## src/rtl/alu_pkg.sv

```systemverilog
// Shared ALU definitions for the issue stage: opcode encodings, widths and
// opcode classification helpers.
package alu_pkg;

  localparam int OP_W   = 4;
  localparam int DATA_W = 16;
  localparam int REG_AW = 4;

  localparam logic [OP_W-1:0] OP_ADD        = 4'd0;
  localparam logic [OP_W-1:0] OP_SUB        = 4'd1;
  localparam logic [OP_W-1:0] OP_EVEN_UPPER = 4'd2;
  localparam logic [OP_W-1:0] OP_EVEN_LOWER = 4'd3;
  localparam logic [OP_W-1:0] OP_GTE        = 4'd4;
  localparam logic [OP_W-1:0] OP_LTZ        = 4'd5;
  localparam logic [OP_W-1:0] OP_EZ         = 4'd6;
  localparam logic [OP_W-1:0] OP_EQ         = 4'd7;
  localparam logic [OP_W-1:0] OP_NE         = 4'd8;

  // Branch comparisons occupy the contiguous range gte..ne.
  function automatic logic is_branch(input logic [OP_W-1:0] op);
    return (op >= OP_GTE) && (op <= OP_NE);
  endfunction

  // Only the two-operand ops read src1; the unary ops see alu_b = 0.
  function automatic logic uses_src1(input logic [OP_W-1:0] op);
    logic w_use;
    case (op)
      OP_ADD, OP_SUB, OP_GTE, OP_EQ, OP_NE: w_use = 1'b1;
      default:                              w_use = 1'b0;
    endcase
    return w_use;
  endfunction

  // Everything above the last defined opcode is reserved.
  function automatic logic is_reserved(input logic [OP_W-1:0] op);
    return op > OP_NE;
  endfunction

endpackage

```

## src/rtl/ex_forward_mux.sv

```systemverilog
// Per-operand bypass select: EX/MEM beats MEM/WB beats the register file,
// and r0 always reads as zero without ever forwarding.
module ex_forward_mux #(
  parameter int DATA_W = 16,
  parameter int REG_AW = 4
) (
  input  logic [REG_AW-1:0] i_src,
  input  logic [DATA_W-1:0] i_rf_value,
  input  logic              i_exmem_wr_en,
  input  logic [REG_AW-1:0] i_exmem_rd,
  input  logic [DATA_W-1:0] i_exmem_value,
  input  logic              i_memwb_wr_en,
  input  logic [REG_AW-1:0] i_memwb_rd,
  input  logic [DATA_W-1:0] i_memwb_value,
  output logic [DATA_W-1:0] o_value
);

  // Priority select of the operand source.
  always_comb begin
    o_value = i_rf_value;
    if (i_src == {REG_AW{1'b0}}) begin
      o_value = {DATA_W{1'b0}};
    end else if (i_exmem_wr_en && (i_exmem_rd == i_src)) begin
      o_value = i_exmem_value;
    end else if (i_memwb_wr_en && (i_memwb_rd == i_src)) begin
      o_value = i_memwb_value;
    end else begin
      o_value = i_rf_value;
    end
  end

endmodule

```

## src/rtl/ex_issue_stage.sv

```systemverilog
// ID/EX issue stage: forwards operands, stalls on load-use, registers the
// ALU command and squashes work on a branch flush.
module ex_issue_stage #(
  parameter int DATA_W = 16,
  parameter int REG_AW = 4,
  parameter int CNT_W  = 16
) (
  input  logic              clk,
  input  logic              reset,
  input  logic              in_valid,
  output logic              in_ready,
  input  logic [3:0]        in_op,
  input  logic [REG_AW-1:0] in_src0,
  input  logic [REG_AW-1:0] in_src1,
  input  logic [DATA_W-1:0] in_rdata0,
  input  logic [DATA_W-1:0] in_rdata1,
  input  logic [REG_AW-1:0] in_rd,
  input  logic              in_wr_en,
  input  logic              exmem_wr_en,
  input  logic [REG_AW-1:0] exmem_rd,
  input  logic [DATA_W-1:0] exmem_value,
  input  logic              exmem_is_load,
  input  logic              memwb_wr_en,
  input  logic [REG_AW-1:0] memwb_rd,
  input  logic [DATA_W-1:0] memwb_value,
  input  logic              flush,
  input  logic              out_ready,
  output logic              alu_valid,
  output logic [3:0]        alu_op,
  output logic [DATA_W-1:0] alu_a,
  output logic [DATA_W-1:0] alu_b,
  output logic [REG_AW-1:0] out_rd,
  output logic              out_wr_en,
  output logic              out_is_branch,
  output logic              illegal_op,
  output logic [CNT_W-1:0]  stall_count,
  output logic [CNT_W-1:0]  issue_count
);

  import alu_pkg::*;

  logic              r_alu_valid;
  logic [3:0]        r_alu_op;
  logic [DATA_W-1:0] r_alu_a;
  logic [DATA_W-1:0] r_alu_b;
  logic [REG_AW-1:0] r_out_rd;
  logic              r_out_wr_en;
  logic              r_out_is_branch;
  logic              r_illegal_op;
  logic [CNT_W-1:0]  r_stall_count;
  logic [CNT_W-1:0]  r_issue_count;

  logic [DATA_W-1:0] w_fwd0;
  logic [DATA_W-1:0] w_fwd1;
  logic              w_reserved;
  logic              w_use_src1;
  logic              w_hazard;
  logic              w_ready;
  logic              w_transfer;
  logic              w_load;

  function automatic logic [CNT_W-1:0] sat_inc(input logic [CNT_W-1:0] cnt);
    return (cnt == {CNT_W{1'b1}}) ? cnt : cnt + {{(CNT_W-1){1'b0}}, 1'b1};
  endfunction

  ex_forward_mux #(.DATA_W(DATA_W), .REG_AW(REG_AW)) u_fwd0 (
    .i_src         (in_src0),
    .i_rf_value    (in_rdata0),
    .i_exmem_wr_en (exmem_wr_en),
    .i_exmem_rd    (exmem_rd),
    .i_exmem_value (exmem_value),
    .i_memwb_wr_en (memwb_wr_en),
    .i_memwb_rd    (memwb_rd),
    .i_memwb_value (memwb_value),
    .o_value       (w_fwd0)
  );

  ex_forward_mux #(.DATA_W(DATA_W), .REG_AW(REG_AW)) u_fwd1 (
    .i_src         (in_src1),
    .i_rf_value    (in_rdata1),
    .i_exmem_wr_en (exmem_wr_en),
    .i_exmem_rd    (exmem_rd),
    .i_exmem_value (exmem_value),
    .i_memwb_wr_en (memwb_wr_en),
    .i_memwb_rd    (memwb_rd),
    .i_memwb_value (memwb_value),
    .o_value       (w_fwd1)
  );

  // Load-use detection and the handshake. Reserved ops read no sources, so
  // they never stall and are simply swallowed.
  always_comb begin
    w_reserved = is_reserved(in_op);
    w_use_src1 = uses_src1(in_op);
    w_hazard   = 1'b0;
    if (in_valid && exmem_is_load && exmem_wr_en && !w_reserved &&
        (exmem_rd != {REG_AW{1'b0}})) begin
      w_hazard = (exmem_rd == in_src0) || (w_use_src1 && (exmem_rd == in_src1));
    end else begin
      w_hazard = 1'b0;
    end
    w_ready    = !reset && (!r_alu_valid || out_ready) && !w_hazard && !flush;
    w_transfer = in_valid && w_ready;
    w_load     = w_transfer && !w_reserved;
  end

  // Output register, drop/pulse logic and saturating performance counters.
  always_ff @(posedge clk) begin
    if (reset) begin
      r_alu_valid     <= 1'b0;
      r_alu_op        <= 4'd0;
      r_alu_a         <= {DATA_W{1'b0}};
      r_alu_b         <= {DATA_W{1'b0}};
      r_out_rd        <= {REG_AW{1'b0}};
      r_out_wr_en     <= 1'b0;
      r_out_is_branch <= 1'b0;
      r_illegal_op    <= 1'b0;
      r_stall_count   <= {CNT_W{1'b0}};
      r_issue_count   <= {CNT_W{1'b0}};
    end else if (flush) begin
      r_alu_valid  <= 1'b0;
      r_out_wr_en  <= 1'b0;
      r_illegal_op <= 1'b0;
    end else begin
      r_illegal_op <= w_transfer && w_reserved;
      if (w_load) begin
        r_alu_valid     <= 1'b1;
        r_alu_op        <= in_op;
        r_alu_a         <= w_fwd0;
        r_alu_b         <= w_use_src1 ? w_fwd1 : {DATA_W{1'b0}};
        r_out_rd        <= in_rd;
        r_out_wr_en     <= in_wr_en && !is_branch(in_op);
        r_out_is_branch <= is_branch(in_op);
        r_issue_count   <= sat_inc(r_issue_count);
      end else if (r_alu_valid && out_ready) begin
        r_alu_valid <= 1'b0;
      end
      if (w_hazard) begin
        r_stall_count <= sat_inc(r_stall_count);
      end
    end
  end

  assign in_ready      = w_ready;
  assign alu_valid     = r_alu_valid;
  assign alu_op        = r_alu_op;
  assign alu_a         = r_alu_a;
  assign alu_b         = r_alu_b;
  assign out_rd        = r_out_rd;
  assign out_wr_en     = r_out_wr_en;
  assign out_is_branch = r_out_is_branch;
  assign illegal_op    = r_illegal_op;
  assign stall_count   = r_stall_count;
  assign issue_count   = r_issue_count;

endmodule

```

## config.mk

```make
export PLATFORM = ihp-sg13g2
export DESIGN_NAME = ex_issue_stage
export DESIGN_NICKNAME = d
export VERILOG_FILES = /design/src/rtl/alu_pkg.sv /design/src/rtl/ex_forward_mux.sv /design/src/rtl/ex_issue_stage.sv
export SDC_FILE = /design/constraint.sdc
export NUM_CORES = 1
export LEC_CHECK = 0
export BUFFER_PORTS_ARGS = -buffer_cell sg13g2_buf_4
export CORE_UTILIZATION = 58
export DETAILED_ROUTE_END_ITERATION = 10
export PLACE_DENSITY = 0.89
export REMOVE_ABC_BUFFERS = 1
export SYNTH_ARGS = -nofsm -noshare
export SYNTH_HDL_FRONTEND = slang
export SYNTH_HIERARCHICAL = 1
export SYNTH_SLANG_ARGS = --single-unit
```

## constraint.sdc

```tcl
create_clock -name clk -period 3.85 [get_ports clk]
set_clock_uncertainty 0.2 [all_clocks]
set_input_delay 0.1925 -clock clk [delete_from_list [all_inputs] [get_ports clk]]
set_output_delay 0.1925 -clock clk [all_outputs]
set_load 0.005 [all_outputs]
```

==> results of run 1 <==
==> layout by cell type, fill, tap and decap left out <==
cell and instances:
buf_4 174, dfrbpq_1 76, tiehi 76, nand2_1 75
a21oi_1 65, buf_1 59, nor2_1 55, dlygate4sd3_1 38
nor3_1 37, a221oi_1 37, and2_1 35, nand3_1 29
o21ai_1 22, inv_1 21, or3_1 20, buf_8 16
nand2b_1 13, nand4_1 13, xnor2_1 12, nor2b_1 10
mux2_1 10, a21o_1 6, and3_1 6, nor4_1 6
and4_1 4, nor4_2 4, nand3b_1 3, or3_2 2
inv_2 2, nor2b_2 2, inv_4 2, nand2b_2 2
or4_2 2, or4_1 1, nand2_2 1, and4_2 1
and2_2 1, or2_1 1
==> area by class of cell <==
class                           instances  share of cell area (%)
Multi-Input combinational cell        475                    36.1
Sequential cell                        76                    28.4
Timing Repair Buffer                  270                    27.2
Tie cell                               76                    4.21
Clock buffer                           17                    2.99
Inverter                               21                   0.983
Clock inverter                          4                   0.166
==> through the flow <==
step                total power, mW  instance area (um^2)  instances
global placement               1.32                 12100        880
detailed placement             1.33                 12100        880
floorplan                      1.20                  9130        648
global route                   1.94                 13100        939
CTS                            1.88                 13100        939
finish                         1.88                 13100        939
==> synth_stat cells (all sizes together) <==
cell	number	area, um^2
a221oi	37	537
nand3b	3	38.1
nand3	29	263
a21oi	65	590
a21o	6	76.2
nand4	13	142
nand2b	15	147
inv	21	129
nand2	76	555
or3	22	283
nor3	37	336
and3	6	76.2
o21ai	22	200
buf	42	506
or4	3	47.2
nor4	10	152
dlygate4sd2	3	43.5
nor2	55	399
or2	1	9.07
nor2b	12	116
and4	5	74.4
mux2	10	181
xnor2	12	174
tiehi	1	7.26
and2	36	328
dfrbpq	76	3720
==> routing by layer <==
metal,track usage (%),vias up
Metal5,0,-
Metal4,0.703,4
Metal3,16.8,382
Metal2,38.2,2600
Metal1,-,2824
==> registers in the layout (all words and copies together), names as in the netlist, 4 cells and up <==
register,count
alu_b,16
out_rd,4
alu_op,4
stall_count,16
alu_a,16
issue_count,16
==> timing repair <==
action	in CTS	in global routing
setup buffers	0	0
hold buffers	38	0
hold endpoints to repair	49	0
==> power breakdown <==
| part | internal, mW | switching (mW) | total [mW] |
|---|---|---|---|
| Sequential | 1.09 | 0.00759 | 1.10 |
| Clock | 0.316 | 0.212 | 0.528 |
| Combinational | 0.135 | 0.119 | 0.254 |
| Total | 1.54 | 0.338 | 1.88 |
==> worst min-delay path by stage <==
stage,endpoint,startpoint,cells past startpoint,slack (ps)
after floorplan,alu_a[0],reset,1,50
after global placement,alu_b[3],alu_b[3],2,90
after detailed placement,alu_b[14],alu_b[14],2,90
after CTS,alu_b[10],in_rdata1[10],5,2
after global routing,alu_b[0],in_rdata1[0],5,9
final,alu_b[10],in_rdata1[10],5,20
==> cells by family after synthesis <==
| group | synth area share [%] |
|---|---|
| xor+xnor | 1.91 |
| buf+inv | 7.43 |
| simple gates | 32.5 |
| compound gates | 15.4 |
| other cells | 0.0795 |
| flops | 40.8 |
| mux | 1.99 |
==> critical path, stage by stage <==
cell and delay, ps:
dlygate4sd3_1 380, buf_4 90, nor2_1 110, and3_1 200, and3_1 150, a21o_1 200
buf_1 200, buf_1 150, buf_1 180, nand3_1 150, a21oi_1 120
==> flow_metrics.tcl, run 1 <==
set metrics [dict create \
    hp-class "in2reg" \
    ys_seq_area_share_pct 40.8 \
    routed_wirelength_um 24800 \
    routedWlPerCell_um 26.4 \
    area_growth_pct 43.4 \
    dr.max_layer_used "Metal5" \
    max_slew_margin_pct 80.3 \
    fp.dieH_um 160 \
    synth_cell_types 40 \
    ys_seq_elements 76 \
    rsz0062_at_grt "no" \
    multi_input_area_um2 4720 \
    tns_ps 0 \
    r2r_end "issue_count[3]" \
    critical_path.startpoint "flush" \
    antennaDiodeCount 0 \
    worst_pin_slew_ps 493 \
    drt-metal2-wl_um 13700 \
    routed-via-count 5810 \
    grt_pass1_vias 5720 \
    endpoint "alu_b[3]" \
    first_pass_iters 5 \
    p_leak_nw 241 \
    status "finished with violations" \
    tap_cells 0 \
    grt.overflow.total 0 \
    r2r-start "alu_valid" \
    avgSynthCellArea_um2 14.8 \
    grt_pass1_wl_um 39500 \
    io_buffers 173 \
    drive_above_1_share_pct 22.3 \
    r2r_slack_ps 1880 \
    finalSetupViolations 0 \
    fillers 525 \
    clock_sinks 76 \
    rows 32 \
    h-tree-depth 4 \
    drc_errors 0 \
    coreArea_um2 15100 \
    post-route-util_pct 86.8 \
    clock_latency_ps 330 \
    required_ps 3840 \
    drt_iter0_drc 644 \
    metal4WireLength_um 1980 \
    reg2reg_depth 10 \
    routabilityCongestion 0.551 \
    cts_root_buffer "buf_4" \
    wl_metal3_um 9180 \
    finalMaxSlewViolations 0 \
    antenna_found_initial 0 \
    post_cts_resized 0 \
    area.sequential_um2 3720 \
    post-route-period-util_pct 55.7 \
    violations "max-fanout violations" \
    syn_area_um2 9130 \
    fmax_mhz 467 \
    start_util_pct 60.5 \
    dp_worst_setup_slack_ps 1790 \
    hpwl_um 19300 \
    synthesis.yosys.warnings 5 \
    final_nets 1034 \
    cts_tree "built" \
    grt_start_max_net_pins 17 \
    die_w_um 160 \
    numCtsBuffers 17 \
    grt_usage_pct 13.2 \
    period_needed_ps 2140 \
    ios 174 \
    ir_worst_vdd_mv 2.30 \
    worstPathMaxFanout 8 \
    drv_fanout 1 \
    detail-route-antenna-nets 0 \
    hold_viol_final 0 \
    drv_cap 0 \
    power_per_cell_area_nw_per_um2 143 \
    holdWs_ps 17.0 \
    arrival_ps 2140 \
    path_clk_slew_ps 30 \
    cts_buffer_depth 2 \
    crit_path_end_kind "flop" \
    die_area_um2 25800 \
    worstSetupPathType "in2reg" \
    synthCells 618 \
    fin_ws_ps 1710 \
    cp-start-kind "primary input" \
    vias_per_cell 6.19 \
]
Power figures use the tool's default switching activity.
==> run 2, diff against run 1 <==
--- a/config.mk
+++ b/config.mk
@@ -6,9 +6,9 @@
 export NUM_CORES = 1
 export LEC_CHECK = 0
 export BUFFER_PORTS_ARGS = -buffer_cell sg13g2_buf_4
-export CORE_UTILIZATION = 58
+export CORE_UTILIZATION = 53
 export DETAILED_ROUTE_END_ITERATION = 10
-export PLACE_DENSITY = 0.89
+export PLACE_DENSITY = 0.82
 export REMOVE_ABC_BUFFERS = 1
 export SYNTH_ARGS = -nofsm -noshare
 export SYNTH_HDL_FRONTEND = slang
==> constraint.sdc (replaced) <==
create_clock -name clk -period 2.15 [get_ports clk]
set_clock_uncertainty 0.2 [all_clocks]
set_input_delay 0.1075 -clock clk [delete_from_list [all_inputs] [get_ports clk]]
set_output_delay 0.1075 -clock clk [all_outputs]
set_load 0.005 [all_outputs]
==> run 2 against run 1 <==
Largest cell class unchanged; combinational power is 110% higher; sequential share of layout area is 1.4 points lower; first-iteration DRC count is 2.5% lower; the run still ends with max-fanout violations unresolved; die area is 7.3% higher; global-route usage is 0.78 points lower.
==> flow_metrics.tcl, run 2 (same netlist as run 1, synthesis figures left out) <==
set metrics [dict create \
    status "finished with violations" \
    violations "max-fanout violations" \
    area_growth_pct 51.0 \
    rsz0062_at_grt "no" \
    routed-via-count 5945 \
    drt_iter0_drc 628 \
    dr.max_layer_used "Metal5" \
    grt_usage_pct 12.5 \
    crit_slowest_cell "dlygate4sd3_1" \
    routed_wirelength_um 25500 \
    path_clk_slew_ps 30 \
    die_area_um2 27600 \
    finalMaxSlewViolations 0 \
    cts_buffer_depth 2 \
    p_leak_nw 316 \
    tap_cells 0 \
    hold_end "out_is_branch" \
    path_common_cell "a221oi_1" \
    p_total_mw 3.44 \
    holdWs_ps 20.6 \
    hold_depth 4 \
    power_per_cell_area_nw_per_um2 250 \
    numCtsBuffers 17 \
    min_from "exmem_wr_en" \
    final_nets 1078 \
    routedWlPerCell_um 25.9 \
    post-route-period-util_pct 86.2 \
    clock_latency_ps 330 \
    grt_pass1_vias 5862 \
    h-tree-depth 4 \
    hp-class "in2reg" \
    grt_start_max_net_pins 17 \
    worstPathMaxFanout 8 \
    r2r_end "issue_count[10]" \
    ios 174 \
    fin_cells 983 \
    r2r-start "issue_count[0]" \
    drc_errors 0 \
    period_needed_ps 1850 \
    wl_metal3_um 9840 \
    antenna_found_initial 0 \
    critPathBufInv 4 \
    arrival_ps 1860 \
    fp.dieH_um 166 \
    drt-metal2-wl_um 13600 \
    hold_viol_final 0 \
    first_pass_iters 5 \
    max_slew_margin_pct 82.0 \
    cts_root_buffer "buf_4" \
    vias_per_cell 6.05 \
    detail-route-antenna-nets 0 \
    worstPathCellList "buf_4 > inv_1 > a221oi_1 > nand3b_1 > buf_1 > a221oi_1 > dlygate4sd3_1 > nor3_1 > nand2_1 > a21oi_1" \
    clock_sinks 76 \
    cts_tree "built" \
    required_ps 2160 \
    fmax_mhz 540 \
    io_buffers 173 \
    ir_worst_vdd_mv 3.36 \
    rows 34 \
    drive_above_1_share_pct 21.4 \
    cpPeakStageDelay_ps 420 \
    die_w_um 166 \
    cp-start-kind "primary input" \
    final_common_cell "buf_4" \
    critical_path.startpoint "in_src0[0]" \
    reg2reg_depth 7 \
    drv_cap 0 \
    drv_fanout 1 \
    hpwl_um 19300 \
    finalSetupViolations 0 \
    r2r_slack_ps 350 \
    coreArea_um2 16800 \
    start_util_pct 54.4 \
    worst_pin_slew_ps 451 \
    antennaDiodeCount 0 \
    grt_pass1_wl_um 40200 \
    routabilityCongestion 0.553 \
    layout_common_cells "buf_4, dlygate4sd3_1, dfrbpq_1, tiehi, nand2_1" \
    crit_path_end_kind "flop" \
    placed_cells 883 \
    crit_family "buffers and inverters" \
    worstSetupPathType "in2reg" \
    metal4WireLength_um 1990 \
    grt.overflow.total 0 \
]
run 2: cell count changes in the layout (fill, tap and decap cells not counted), sizes merged:
cell / before / now
buf: 249 / 252
dlygate4sd3: 38 / 79
run 2: per-stage QoR:
step | area (um^2) | setup TNS [ps] | setup WS, ps | util [%]
floorplan | 9130 | -11060 | -391 | -
finish | 13800 | 0 | 297 | 82.2
detailed placement | 12100 | 0 | 381 | 72.1
CTS | 13800 | 0 | 302 | 82.2
global placement | 12100 | 0 | 443 | 72.1
global route | 13800 | 0 | 175 | 82.2
run 2: worst max-delay path by stage:
stage	end	slack, ps	depth (start not counted)
after floorplan	issue_count[12]	-390	6
after global placement	issue_count[11]	440	9
after detailed placement	issue_count[10]	380	7
after CTS	out_wr_en	300	9
after global routing	alu_b[14]	170	10
final	alu_a[11]	300	10
run 2: metal layers:
metal	vias to the layer above	GRT usage [%]
Metal4	8	1.60
Metal1	2905	-
Metal5	-	0
Metal3	327	16.5
Metal2	2705	34.1
run 2: tightest hold or removal path, cell delays in order:
cell and delay, ps:
buf_4 60, nand4_1 60, a21o_1 170, a221oi_1 100
run 2: timing repair:
item                                   CTS  global route
setup buffers                            0             0
endpoints found under the hold margin   52             0
hold buffers                            79             0
gates resized for setup                  0             0
run 2: area by class of cell:
| type | instances | area (um^2) |
|---|---|---|
| Multi-Input combinational cell | 475 | 4720 |
| Timing Repair Buffer | 314 | 4250 |
| Sequential cell | 76 | 3720 |
| Fill cell | 625 | 2980 |
| Tie cell | 76 | 552 |
| Clock buffer | 17 | 392 |
| Inverter | 21 | 129 |
| Clock inverter | 4 | 21.8 |
run 2: report_power, final:
part / total (mW) / switching [mW] / internal [mW]
combinational: 0.530 / 0.228 / 0.301
clock: 0.952 / 0.387 / 0.566
sequential: 1.96 / 0.0136 / 1.95
==> run 3, diff against run 2 <==
--- a/config.mk
+++ b/config.mk
@@ -6,8 +6,10 @@
 export NUM_CORES = 1
 export LEC_CHECK = 0
 export BUFFER_PORTS_ARGS = -buffer_cell sg13g2_buf_4
+export CORE_MARGIN = 20
 export CORE_UTILIZATION = 53
 export DETAILED_ROUTE_END_ITERATION = 10
+export MAX_ROUTING_LAYER = Metal4
 export PLACE_DENSITY = 0.82
 export REMOVE_ABC_BUFFERS = 1
 export SYNTH_ARGS = -nofsm -noshare
==> run 3 against run 2 <==
The flow still finishes with violations (max-fanout violations); critical path depth is 1 higher; first-iteration DRC count decreased by 12%; non-clock buffer count up 3; total power grew 0.10%; clock power about the same; critical path type is now in2out.
==> flow_metrics.tcl, run 3 (same netlist as run 1, synthesis figures left out) <==
set metrics [dict create \
    p_leak_nw 314 \
    max_slew_margin_pct 80.5 \
    worstSetupPathType "in2out" \
    required_ps 1840 \
    holdWs_ps 19.5 \
    drv_fanout 1 \
    pwr-share-comb_pct 15.5 \
    reg2reg_depth 7 \
    cts_buffer_depth 2 \
    hold_viol_final 0 \
    routabilityCongestion 0.708 \
    worstPathCellList "dlygate4sd3_1 > buf_4 > a21oi_1 > o21ai_1 > a21o_1 > a21o_1 > buf_2 > buf_1 > nand2b_1 > and3_1 > buf_4" \
    critPathBufInv 5 \
    period_needed_ps 2030 \
    fp.dieH_um 171 \
    p_total_mw 3.45 \
    final_common_cell "buf_4" \
    power_per_cell_area_nw_per_um2 249 \
    multi_input_area_um2 4720 \
    fmax_mhz 494 \
    status "finished with violations" \
    hpwl_um 19800 \
    antenna_found_initial 0 \
    cp-start-kind "primary input" \
    worst_pin_slew_ps 490 \
    cpPeakStageDelay_ps 350 \
    layout_common_cells "buf_4, dlygate4sd3_1, dfrbpq_1, tiehi, nand2_1" \
    ios 174 \
    place_area_um2 12100 \
    hp-class "in2reg" \
    detail-route-antenna-nets 0 \
    cts_tree "built" \
    arrival_ps 1720 \
    final_nets 1081 \
    clock_latency_ps 330 \
    ir_worst_vdd_mv 3.79 \
    crit_cells 11 \
    worstPathMaxFanout 8 \
    path_clk_slew_ps 30 \
    crit_family "buffers and inverters" \
    first_pass_iters 4 \
    violations "max-fanout violations" \
    switching_power_uw 631 \
    coreArea_um2 16800 \
    start_util_pct 54.2 \
    drive_above_1_share_pct 21.7 \
    post-route-period-util_pct 94.2 \
    drt_iter0_drc 555 \
    area.sequential_um2 3720 \
    stdcell_area_um2 13800 \
    area_growth_pct 51.6 \
    hold_depth 6 \
    seq_power_share_pct 56.9 \
    power.share.switching_pct 18.3 \
    rsz0062_at_grt "no" \
    grt.overflow.total 0 \
    grt_pass1_wl_um 41900 \
    crit_path_end_kind "output port" \
    grt_pass1_vias 6015 \
    numCtsBuffers 17 \
    vias_per_cell 6.15 \
    fin_ws_ps 124 \
    fillers 642 \
    rows 34 \
    p_clk_share_pct 27.6 \
    h-tree-depth 4 \
    routed-via-count 6068 \
    routed_wirelength_um 27200 \
    clock_sinks 76 \
    p_int_mw 2.82 \
    metal4WireLength_um 2800 \
    drt-metal2-wl_um 14000 \
    grt_start_max_net_pins 17 \
    drc_errors 0 \
    routedWlPerCell_um 27.6 \
    finalMaxSlewViolations 0 \
    antennaDiodeCount 0 \
    tap_cells 0 \
    cts_root_buffer "buf_4" \
    tns_ps 0 \
    crit_slowest_cell "dlygate4sd3_1" \
    dp_worst_setup_slack_ps 398 \
    wl_metal3_um 10400 \
    io_buffers 173 \
    die_area_um2 29300 \
    finalSetupViolations 0 \
    grt_usage_pct 17.6 \
    die_w_um 171 \
    drv_cap 0 \
]
run 3: cell types whose count changed in the layout (fill, tap and decap cells not counted), sizes merged:
| cell | previous run | this run |
|---|---|---|
| dlygate4sd3 | 79 | 80 |
| buf | 252 | 254 |
run 3: worst register-to-register path, delay by kind of cell (launching register included):
family	cells	stage delay, ps
simple gates	4	550
buf+inv	1	370
compound gates	2	480
flops	1	230
run 3: power groups by stage:
stage | sequential [mW] | combinational (mW) | clock, mW
2_1_floorplan | 1.98 | 0.166 | 0
3_3_place_gp | 1.98 | 0.394 | 0
3_5_place_dp | 1.98 | 0.403 | 0
4_1_cts | 1.96 | 0.513 | 0.973
5_1_grt | 1.96 | 0.575 | 1.02
6_report | 1.96 | 0.536 | 0.951
run 3: path summary, 6_finish.rpt:
kind,startpoint,end,slack (ps)
worst min register to register,alu_b[1],alu_b[1],100
worst min-delay path,memwb_value[0],alu_a[0],20
worst max register to register,stall_count[0],stall_count[1],210
worst max-delay path,in_op[2],in_ready,120
run 3: stage by stage:
stage / std cells / utilization [%]
CTS: 986 / 82.2
finish: 986 / 82.2
detailed placement: 885 / 72.0
floorplan: 648 / -
global route: 986 / 82.2
global placement: 885 / 72.0
run 3: cell type report:
| type | count | share of cell area, % |
|---|---|---|
| inverters | 21 | 0.931 |
| clock inverters | 4 | 0.157 |
| flip-flops and latches | 76 | 26.9 |
| multi-input cells | 475 | 34.1 |
| repair buffers | 317 | 31.1 |
| clock buffers | 17 | 2.83 |
| tie cells | 76 | 3.98 |
run 3: what timing repair did:
action	in CTS	in global routing
setup buffers	0	0
endpoints found under the setup margin	0	1
hold endpoints to repair	55	0
resized for setup	0	1
hold buffers	80	0
run 3: per-layer routing:
layer,vias to the layer above,global-route usage [%],part of all wire [%]
Metal5,-,-,0
Metal1,2918,-,-
Metal4,0,2.23,10
Metal3,387,16.8,38
Metal2,2763,34.0,51
